`src/rtl/out_fifo_index_arbiter.sv`:
```
// Shares one out-FIFO write port among N_REQ byte producers and writes bytes strictly in
// message-position order. Missing positions (stall timeout) and duplicate owners are flagged.
module out_fifo_index_arbiter #(
    parameter int N_REQ   = 3,
    parameter int IDX_W   = 10,
    parameter int TIMEOUT = 255
) (
    input  logic                   clk,
    input  logic                   reset,
    input  logic                   start,
    input  logic                   abort,
    input  logic [IDX_W-1:0]       msg_len,
    input  logic [N_REQ-1:0]       req_valid,
    input  logic [N_REQ*IDX_W-1:0] req_index,
    input  logic [N_REQ*8-1:0]     req_data,
    output logic [N_REQ-1:0]       req_pop,
    input  logic                   out_fifo_full,
    output logic                   out_fifo_push,
    output logic [7:0]             out_fifo_data,
    output logic                   out_fifo_clr,
    output logic                   busy,
    output logic                   done,
    output logic                   err_timeout,
    output logic                   err_dup
);

    typedef enum logic [2:0] {
        S_IDLE,
        S_CLEAR,
        S_RUN,
        S_DONE,
        S_ERROR
    } state_t;

    localparam logic [7:0]       STALL_LAST = 8'(TIMEOUT - 1);
    localparam logic [IDX_W-1:0] IDX_ONE    = IDX_W'(1);

    state_t           state_q, state_d;
    logic [IDX_W-1:0] out_index_q, out_index_d;
    logic [IDX_W-1:0] len_q, len_d;
    logic [7:0]       stall_q, stall_d;
    logic             err_timeout_q, err_timeout_d;
    logic             err_dup_q, err_dup_d;

    logic [N_REQ-1:0] match;
    logic [N_REQ-1:0] win_oh;
    logic [7:0]       win_data;
    logic             win_found;
    logic             multi_match;

    logic [N_REQ-1:0] pop_c;
    logic             push_c;
    logic [7:0]       data_c;
    logic             clr_c;
    logic             done_c;

    // A producer owns the current slot only when its tag equals out_index on all IDX_W bits.
    generate
        for (genvar gi = 0; gi < N_REQ; gi++) begin : g_match
            assign match[gi] = req_valid[gi] &&
                               (req_index[gi*IDX_W +: IDX_W] == out_index_q);
        end
    endgenerate

    assign multi_match = ($countones(match) > 1);

    // Lowest-numbered matching producer wins.
    always_comb begin
        win_oh    = '0;
        win_data  = 8'h00;
        win_found = 1'b0;
        for (int i = 0; i < N_REQ; i++) begin
            if (match[i] && !win_found) begin
                win_found = 1'b1;
                win_oh[i] = 1'b1;
                win_data  = req_data[i*8 +: 8];
            end
        end
    end

    always_comb begin
        state_d       = state_q;
        out_index_d   = out_index_q;
        len_d         = len_q;
        stall_d       = stall_q;
        err_timeout_d = err_timeout_q;
        err_dup_d     = err_dup_q;
        pop_c         = '0;
        push_c        = 1'b0;
        data_c        = 8'h00;
        clr_c         = 1'b0;
        done_c        = 1'b0;

        if (abort) begin
            state_d = S_IDLE;
            clr_c   = 1'b1;
        end else begin
            case (state_q)
                S_IDLE, S_ERROR: begin
                    if (start) begin
                        len_d         = msg_len;
                        err_timeout_d = 1'b0;
                        err_dup_d     = 1'b0;
                        state_d       = S_CLEAR;
                    end
                end
                S_CLEAR: begin
                    clr_c       = 1'b1;
                    out_index_d = '0;
                    stall_d     = 8'h00;
                    state_d     = (len_q != '0) ? S_RUN : S_DONE;
                end
                S_RUN: begin
                    if (multi_match) begin
                        err_dup_d = 1'b1;
                    end
                    if (win_found) begin
                        // A present owner blocked by a full FIFO is backpressure, not a stall.
                        stall_d = 8'h00;
                        if (!out_fifo_full) begin
                            push_c      = 1'b1;
                            data_c      = win_data;
                            pop_c       = win_oh;
                            out_index_d = out_index_q + IDX_ONE;
                            if (out_index_q == len_q - IDX_ONE) begin
                                state_d = S_DONE;
                            end
                        end
                    end else begin
                        stall_d = stall_q + 8'h01;
                        if (stall_q == STALL_LAST) begin
                            err_timeout_d = 1'b1;
                            state_d       = S_ERROR;
                        end
                    end
                end
                S_DONE: begin
                    done_c  = 1'b1;
                    state_d = S_IDLE;
                end
                default: begin
                    state_d = S_IDLE;
                end
            endcase
        end
    end

    always_ff @(posedge clk or negedge reset) begin
        if (!reset) begin
            state_q       <= S_IDLE;
            out_index_q   <= '0;
            len_q         <= '0;
            stall_q       <= 8'h00;
            err_timeout_q <= 1'b0;
            err_dup_q     <= 1'b0;
        end else begin
            state_q       <= state_d;
            out_index_q   <= out_index_d;
            len_q         <= len_d;
            stall_q       <= stall_d;
            err_timeout_q <= err_timeout_d;
            err_dup_q     <= err_dup_d;
        end
    end

    assign req_pop       = pop_c;
    assign out_fifo_push = push_c;
    assign out_fifo_data = data_c;
    assign out_fifo_clr  = clr_c;
    assign done          = done_c;
    assign busy          = (state_q != S_IDLE);
    assign err_timeout   = err_timeout_q;
    assign err_dup       = err_dup_q;

endmodule

```
`config.mk`:
```
export PLATFORM = ihp-sg13g2
export DESIGN_NAME = out_fifo_index_arbiter
export DESIGN_NICKNAME = d
export VERILOG_FILES = /design/src/rtl/out_fifo_index_arbiter.sv
export SDC_FILE = /design/constraint.sdc
export NUM_CORES = 1
export LEC_CHECK = 0
export BUFFER_PORTS_ARGS = -buffer_cell sg13g2_buf_2
export CORE_ASPECT_RATIO = 1.5
export CORE_UTILIZATION = 35
export CTS_CLUSTER_SIZE = 7
export DETAILED_ROUTE_END_ITERATION = 16
export PLACE_DENSITY = 0.72
export SKIP_CTS_REPAIR_TIMING = 1
export SLEW_MARGIN = 20
export SYNTH_ARGS = -nofsm -noshare
export SYNTH_HDL_FRONTEND = slang
export SYNTH_SLANG_ARGS = --single-unit
```
`constraint.sdc`:
```
create_clock -name clk -period 1.4 [get_ports clk]
set_input_delay 0.28 -clock clk [delete_from_list [all_inputs] [get_ports clk]]
set_output_delay 0.28 -clock clk [all_outputs]
set_load 0.02 [all_outputs]
```
-- Word-level counts from Yosys, hierarchy flattened
Cells that the tools add are included.
- flip-flop bits (word level): 33
- latch bits: 0
- RAM bits: 0
- ROM bits: 0
- output and inout bits: 17
- memories kept: 0
- $add $sub $neg: 5
- $mul: 0
- divide/modulo/power cells: 0
- $lt $le $gt $ge: 1
- equal/unequal tests: 19
- shift-type cells: 0
- muxes and demuxes: 43
- bitwise logic cells: 1
- reduce and logical (&&, ||, !) cells: 19
- operators by type and width (operator ; number):
    8-bit two-way mux ; 8
    10-bit == test ; 4
    3-bit two-way mux ; 10
    10-bit two-way mux ; 2
    10-bit one-hot mux with 2 select lines ; 1
    1-bit two-way mux ; 18
    8-bit one-hot mux with 2 select lines ; 1
    2-bit inequality test (second input constant) ; 6
    4-bit inequality test (second input constant) ; 3
    4-bit AND reduction ; 3
    10-bit by 1-bit adder with 10-bit output (second input constant) ; 1
    10-bit nonzero test ; 1
    10-bit by 1-bit subtractor with 10-bit output (second input constant) ; 1
    3-bit one-hot mux with 3 select lines ; 1
    8-bit by 1-bit adder with 8-bit output (second input constant) ; 1
    8-bit == test (second input constant) ; 1
    3-bit by 2-bit == test with 1-bit output (second input constant) ; 2
    1-bit logical AND ; 5
    5-bit AND reduction ; 1
    1-bit one-hot mux with 2 select lines ; 2
    2-bit nonzero test ; 2
    2-bit by 1-bit adder with 3-bit output ; 1
    3-bit by 1-bit == test with 1-bit output (second input constant) ; 1
    3-bit == test (second input constant) ; 1
    other kinds (10) ; 11

-- Logic depth before layout (Yosys ltp)
Gate-level depths: netlist of run 1.
- depth in word-level cells: 13
- gate-level depth with buffers: 10
- depth with buffers taken out: 7

-- Worst setup path before layout of run 1
No wires, ideal clock.
- path kind: input to output
- start: input req_index[9]
- end: output out_fifo_data[0]
- arrival time: 1.262 ns
- required time: 1.120 ns
- setup slack: -0.142 ns
- stages on the path: 6
- path through: xor2_1 -> nor4_1 -> nand3_1 -> nor4_2 -> nand2_1 -> nand2_1
- longest elaborated chain between the ends: 13
- elaborated cells on any way between the ends: 16
- classes of those cells: 1 x eq/ne; 10 x mux; 5 x reduce/logical
- RTL lines (element ; line ; source):
    from (decl) ; 14 ; input logic [N_REQ*IDX_W-1:0] req_index,
    10-bit == test (*) ; 61 ; (req_index[gi*IDX_W +: IDX_W] == out_index_q);
    1-bit logical AND (*) ; 60 ; assign match[gi] = req_valid[gi] &&
    1-bit two-way mux ; 73 ; if (match[i] && !win_found) begin
    1-bit zero test ; 73 ;
    1-bit logical AND ; 73 ;
    1-bit two-way mux ; 73 ;
    1-bit zero test ; 73 ;
    1-bit logical AND ; 73 ;
    8-bit two-way mux ; 73 ;
    8-bit two-way mux ; 120 ; if (!out_fifo_full) begin
    8-bit two-way mux (*) ; 117 ; if (win_found) begin
    8-bit two-way mux (*) ; 98 ; case (state_q)
    8-bit two-way mux (*) ; 94 ; if (abort) begin
    to (decl) ; 19 ; output logic [7:0] out_fifo_data,
Mark *: on every way between the ends. The rest lies on a longest branch, timed or not.

-- Worst setup path after layout of run 1
- start: register out_index_q[5]
- end: output out_fifo_data[6]
- longest elaborated chain between the ends: 13
- elaborated cells on any way between the ends: 20
- classes of those cells: 3 x eq/ne; 10 x mux; 7 x reduce/logical
- RTL lines (element ; line ; source):
    from (decl) ; 39 ; logic [IDX_W-1:0] out_index_q, out_index_d;
    from (signal assigned) ; 158 ; out_index_q <= out_index_d;
    10-bit == test ; 61 ;
    1-bit logical AND ; 60 ;
    1-bit two-way mux ; 73 ;
    1-bit zero test ; 73 ;
    1-bit logical AND ; 73 ;
    1-bit two-way mux ; 73 ;
    1-bit zero test ; 73 ;
    1-bit logical AND ; 73 ;
    8-bit two-way mux ; 73 ;
    8-bit two-way mux ; 120 ;
    8-bit two-way mux (*) ; 117 ;
    8-bit two-way mux (*) ; 98 ;
    8-bit two-way mux (*) ; 94 ;
Marks and branches as above.

==> results.md, run 1 <==
* Status: finished with violations
* Failing checks: negative setup slack
* Final period utilization at 1.240
* Area growth from synthesis to layout at 34.69%
* Worst-Skew Late Latency at 220 ps
* Clock-pin slew on the worst setup and hold paths at approximately 40 ps
* Global Route Usage Sum at 0.06327
* Worst VDD drop at about 4.5 mV
* Cell accounting for the most synthesized area: dfrbpq_1
* Type of the most critical hold path: in -> reg
* TNS Setup at -4179 ps
* Setup crit end kind: primary output
* Total number of vias at 2518
* First-pass GRT wire length at 15680 um
* Die Area at 22150 sq um
* Netlist cell types at 32
* Slew margin rel. at 0.9103
* Mean Syn Cell Area at 15.18 sq um
* Number of diodes at 0
* Startpoint Class: register
* Sw Pwr at around 0.90 mW
* Fill cells at 753
* CTS buffer count at 9
* Largest net degree at the start of global routing at 9
* CTS tree: done
* DR pass1 iterations at 4
* Combinational cell fraction of total power at 0.343
* Die Span Y at 173.8 um
* Worst-margin pin slew at 224.9 ps
* Site Rows at 36
* Power density over the cells at 542.8 nW/um^2
* GRT overflow at 0
* DRT iter0 DRCs at 162
* Cell Area, Synth at 4492 sq um
* Reg power frac at 0.509
* Critical path type: reg -> out
* Crit path time final at between 1500 and 2000 ps
* Final core utilization at 0.4825
* Crit path DAT at 1460 ps
* Worst clock skew at 3.271 ps
* Clock Tree Buf Depth at 2
* Number of nets in the layout at 514
* Final RePlAce weighted congestion at 0.4736
* Drt wl/cell at approximately 24 um
* Final Hold Viols at 0
* Finished Layout Cells at 447
* Max-Cap Viols at 0
* Critical Path RT at 1120 ps
* Max Clk Rate at 0.5758 GHz
* IO Port Bufs at slightly below 90
* DPL Wire Length at between 8000 and 9000 um
* CP max FO at 8
* Syn_nets at between 300 and 400
* Clock sinks at 33
* Vias in the first global route at 2420
* Clock share of power at 0.147
* Dpl ws at -269.1 ps
* Placed insts at approximately 420
* Antenna violations before repair at 0
* Tap Cells at 0
* Mapped Cells at between 200 and 300
* H-tree depth at 3
* Core Region at roughly 13000 sq um
* Predominant post-synthesis flop cell: dfrbpq_1
* Leak Pwr at 442.2 nW
* Post-synthesis sequential area ratio at 0.3599
* Synth cell count leaders: 33 x dfrbpq_1, 30 x o21ai_1, 27 x nor2_1, 26 x xor2_1, 25 x nand2_1
* Flops & latches, synth at 33
* Final Worst Setup Slack at -336.6 ps
* Area after DPL at 5610 sq um
* Max Transition Viols Final at 0
* Final setup fails at 28
* Starting Density at 0.3582
* Max-fanout violation count at 0
* Top post-synthesis cells by area: dfrbpq_1 36%, xor2_1 8.4%, xnor2_1 7.1%, o21ai_1 6.1%, mux2_1 5.3%
* Final instance area at 6051 sq um
* Die X-Extent at 127.5 um
* Pint at 2.387 mW
* Synth top area share at 0.3599
* Ys Warns at 1
* Share of cells above drive strength 1 at 0.3311
* # IOs at 89
* Switching part of the total at 0.2732
* Post-route DRC at 0
* Post-Route WL at 10670 um
* Top-count cell post-synth: dfrbpq_1
* Clock root buffer: buf_4
* RSZ-0062 raised after global routing: yes
* Post-route ant nets at 0
* Via density at 5.633
==> final timing paths <==
path	startpoint	to	slack, ps	depth (start not counted)
worst max-delay path	out_index_q[5]	out_fifo_data[6]	-340	10
worst min-delay path	msg_len[2]	len_q[2]	240	2
worst max register to register	out_index_q[5]	state_q[1]	-110	10
worst min register to register	err_dup	err_dup	300	2
max in group asynchronous	reset	out_index_q[1]	720	3
min in group asynchronous	reset	stall_q[5]	300	1
==> worst max-delay path, cell delays in order (launching register included) <==
cell and delay (ps):
dfrbpq_2 190, buf_1 80, xor2_1 110, nor4_2 110, nand3_1 130, buf_4 110
nor4_2 140, buf_8 130, nand2_1 80, nand2_2 40, buf_2 110
==> layout by cell type, fill, tap and decap left out <==
cell,count
buf_2,87
buf_1,41
o21ai_1,30
dfrbpq_1,27
xor2_1,26
nor2_1,24
xnor2_1,22
buf_4,19
inv_1,18
nand2_1,18
mux2_1,13
buf_8,13
nand3_1,11
nand2b_1,10
a22oi_1,10
nor3_1,9
nand2_2,8
a21oi_1,8
dfrbpq_2,6
nor4_2,5
nand4_1,5
nand3b_1,5
a21o_1,4
and2_1,4
and4_1,3
nor2_2,3
nor2b_1,3
a21oi_2,3
or2_1,3
and3_2,2
or3_1,2
or4_1,2
nor3_2,1
and2_2,1
nor4_1,1
==> logic make-up (layout without fill, tap and decap cells) <==
group,Yosys count,in the layout,share of synthesized area
AND/OR/NAND/NOR,120,120,0.2492
buffers and inverters,27,178,0.06382
multiplexers,13,13,0.05251
AO/OA/AOI/OAI,55,55,0.1195
XOR/XNOR,48,48,0.1551
flip-flops,33,33,0.3599
==> layer usage <==
| layer | share of wire | global-route usage | routed length, um |
|---|---|---|---|
| Metal2 | 0.59 | 0.1800 | 6256 |
| Metal4 | 0.040 | 0.001851 | 427 |
| Metal5 | 0 | 0 | 0 |
| Metal3 | 0.37 | 0.08134 | 3985 |
==> sequential cells by signal, indices dropped and copies added (netlist names) <==
name,cells
state_q,3
len_q,10
err_timeout,1
err_dup,1
stall_q,8
out_index_q,10
==> per-stage QoR <==
stage / power, mW / hold slack [ps]
finish: 3.284 / 242.9
global route: 3.457 / 219.9
CTS: 3.226 / 231.1
detailed placement: 2.744 / 284.9
global placement: 2.699 / 275.6
floorplan: 2.367 / 302.9
==> cell type report <==
class                   instances  area, sq um  area share
clock buffers                   9        130.6     0.02159
repair buffers                151         1539      0.2543
multi-input cells             236         2656      0.4390
inverters                      11        59.88    0.009895
clock inverters                 7        38.10    0.006297
flip-flops and latches         33         1628      0.2690
==> power groups by stage <==
| stage | registers [mW] | clock network, mW | logic, mW |
|---|---|---|---|
| 2_1_floorplan | 1.68 | 0 | 0.682 |
| 3_3_place_gp | 1.68 | 0 | 1.02 |
| 3_5_place_dp | 1.69 | 0 | 1.06 |
| 4_1_cts | 1.67 | 0.492 | 1.06 |
| 5_1_grt | 1.69 | 0.530 | 1.24 |
| 6_report | 1.67 | 0.483 | 1.13 |
Note: power is estimated with default switching activity, not from simulation.
==> inputs of run 2 (changes only) <==
- clock period: 1.4 -> 1.5 ns (I/O delays scaled with it)
==> run 2 against run 1 <==
The run still ends with negative setup slack unresolved. Sequential power fell by 7%. Highest routed layer is now Metal5. Wire length fell by 1.1%. Via count fell by 0.32%. Utilization rose by 0.13 points. Critical endpoint is now out_fifo_data[3]. Cell area rose by 0.27%. First-iteration DRC count rose by 0.62%. Clock-buffer cell count did not move. Global-route usage fell by 0.10 points. Critical path depth rose by 1.
==> results.md, run 2 (same netlist as run 1, synthesis figures left out) <==
* Status: finished with violations (unchanged)
* Failing checks: negative setup slack (unchanged)
* FF-to-FF End: state_q[0] (was state_q[1])
* Final period utilization at 1.175
* Commonest non-fill, non-tap cells in the layout: 86 x buf_2, 44 x buf_1, 30 x o21ai_1 (was 87 x buf_2, 41 x buf_1, 30 x o21ai_1)
* Post-route DRC at 0 (unchanged)
* Slew margin rel. at 0.8946 (was 0.9103)
* CP max FO at 4 (was 8)
* Dpl ws at -190.9 ps (was -269.1 ps)
* Finished Layout Cells at 448 (was 447)
* Max-fanout violation count at 0 (unchanged)
* Number of nets in the layout at 515 (was 514)
* Post-route ant nets at 0 (unchanged)
* First-pass GRT wire length at 15390 um (was 15680 um)
* Total number of vias at 2510 (was 2518)
* Vias in the first global route at 2404 (was 2420)
* Global Route Usage Sum at 0.06226 (was 0.06327)
* Largest registers: len_q: 10 flops, out_index_q: 10 flops, stall_q: 8 flops (unchanged)
* Commonest non-fill, non-tap cell in the layout: buf_2 (unchanged)
* Hold path cells at 2 (unchanged)
* IO Port Bufs at 88 (unchanged)
* Startpoint Class: register (unchanged)
* Clock Tree Buf Depth at 2 (unchanged)
* Metal4 wire len at 287 um (was 427 um)
* Critical path type: reg -> out (unchanged)
* Clock-pin slew on the worst setup and hold paths at 40 ps (about the same)
* Post-Route WL at 10560 um (was 10670 um)
* RSZ-0062 raised after global routing: yes (unchanged)
* Crit path top cell by count: buf_4 (was nor4_2)
* Placed insts at 420 (was 424)
* Die Span Y at 173.8 um (unchanged)
* DRT iter0 DRCs at 163 (was 162)
* Overall power at 3.011 mW (was 3.284 mW)
* Final RePlAce weighted congestion at 0.4732 (was 0.4736)
* Clock root buffer: buf_4 (unchanged)
* Metal3 wire length at 4044 um (was 3985 um)
* Largest net degree at the start of global routing at 9 (unchanged)
* DR pass1 iterations at 4 (unchanged)
* Antenna violations before repair at 0 (unchanged)
* Final setup fails at 24 (was 28)
* CTS buffer count at 9 (unchanged)
* Max-Cap Viols at 0 (unchanged)
* FF-to-FF Start: out_index_q[3] (was out_index_q[5])
* Type of the most critical hold path: in -> reg (unchanged)
* Share of cells above drive strength 1 at 0.3371 (was 0.3311)
* Internal reg-to-reg setup slack at -60 ps (was -110 ps)
* Area growth from synthesis to layout at 35.06% (was 34.69%)
* Routed Metal2 length at 6209 um (was 6256 um)
* Crit path DAT at 1460 ps (about the same)
* Critical Path RT at 1200 ps (was 1120 ps)
* Worst VDD drop at 3.260 mV (was 4.454 mV)
* Drt wl/cell at 23.56 um (was 23.87 um)
* # IOs at 89 (unchanged)
* Site Rows at 36 (unchanged)
* Max Clk Rate at roughly 0.57 GHz
* Hold Crit Start: msg_len[1] (was msg_len[2])
* Worst clock skew at 6.881 ps (was 3.271 ps)
* Uppermost layer routed: Metal5 (was Metal4)
* H-tree depth at 3 (unchanged)
* CTS tree: done (unchanged)
* Die X-Extent at 127.5 um (unchanged)
* Critical path, cell by cell: buf_1 > xnor2_1 > and4_1 > nand3_1 > buf_4 > nand4_1 > nor2_2 > buf_4 > a22oi_1 > nand2_2 > buf_8 (was buf_1 > xor2_1 > nor4_2 > nand3_1 > buf_4 > nor4_2 > buf_8 > nand2_1 > nand2_2 > buf_2)
* Core Region at 12540 sq um (unchanged)
* Via density at 5.603 (was 5.633)
* Crit-path slowest cell: dfrbpq_2 (unchanged)
* Power density over the cells at 496.2 nW/um^2 (was 542.8 nW/um^2)
* Clock sinks at 33 (unchanged)
* Starting Density at 0.3582 (unchanged)
* GRT overflow at 0 (unchanged)
* Number of diodes at 0 (unchanged)
* Die Area at 22150 sq um (unchanged)
* Final Worst Setup Slack at -262.8 ps (was -336.6 ps)
* Crit path time final at roughly 1800 ps
* Final Hold Viols at 0 (unchanged)
* Max incr delay on CP at 200 ps (was 190 ps)
* Leak Pwr at 442.1 nW (was 442.2 nW)
* Tap Cells at 0 (unchanged)
* Worst-Skew Late Latency at 230 ps (was 220 ps)
* Hold Path End: len_q[1] (was len_q[2])
* Setup crit end kind: primary output (unchanged)
* Worst r2r path cells at 12 (was 10)
* Max Transition Viols Final at 0 (unchanged)
* Area after DPL at 5574 sq um (was 5610 sq um)
* DPL Wire Length at 8511 um (was 8792 um)
* Worst-margin pin slew at 264.4 ps (was 224.9 ps)
* Final instance area at 6067 sq um (was 6051 sq um)
run 2: metal layers:
metal	track usage	up-vias
Metal1	-	1343
Metal2	0.1724	1119
Metal3	0.08527	46
Metal4	0	2
Metal5	0	-
run 2: critical path, delay by kind of cell (launching register included):
family / cells / cell delay, ps
AOI/OAI and AO/OA: 1 / 100
and+or+nand+nor: 5 / 440
xor gates and xnor gates: 1 / 110
buffers and inverters: 4 / 400
DFF: 1 / 200
run 2: worst max path at each step:
stage,end,depth (start not counted),slack (ps),start
4_1_cts,out_fifo_data[0],9,-340,out_index_q[1]
6_report,out_fifo_data[3],11,-260,out_index_q[3]
3_3_place_gp,out_fifo_data[0],10,-160,req_index[11]
2_1_floorplan,out_fifo_data[0],6,-80,req_index[9]
3_5_place_dp,state_q[1],9,-190,req_index[25]
5_1_grt,out_fifo_data[3],11,-370,out_index_q[5]
run 2: through the flow:
step / TNS, ps / hold slack (ps) / util
final: -2862 / 258.7 / 0.4838
after global routing: -5710 / 233.1 / 0.4838
after CTS: -4675 / 247.6 / 0.4579
after detailed placement: -4230 / 284.6 / 0.4444
after global placement: -3198 / 274.3 / 0.4444
after floorplan: -573.3 / 302.9 / -
run 2: layout make-up:
type | count | area, sq um
multi-input combinational | 236 | 2669
timing repair buffer | 152 | 1537
clock buffer | 9 | 130.6
fill | 756 | 6474
clock inverter | 7 | 38.10
inverter | 11 | 59.88
sequential | 33 | 1633
run 2: where the power goes:
| group | internal [mW] | total [mW] | switching [mW] |
|---|---|---|---|
| combinational | 0.498 | 0.995 | 0.497 |
| sequential | 1.46 | 1.56 | 0.105 |
| clock | 0.233 | 0.452 | 0.219 |
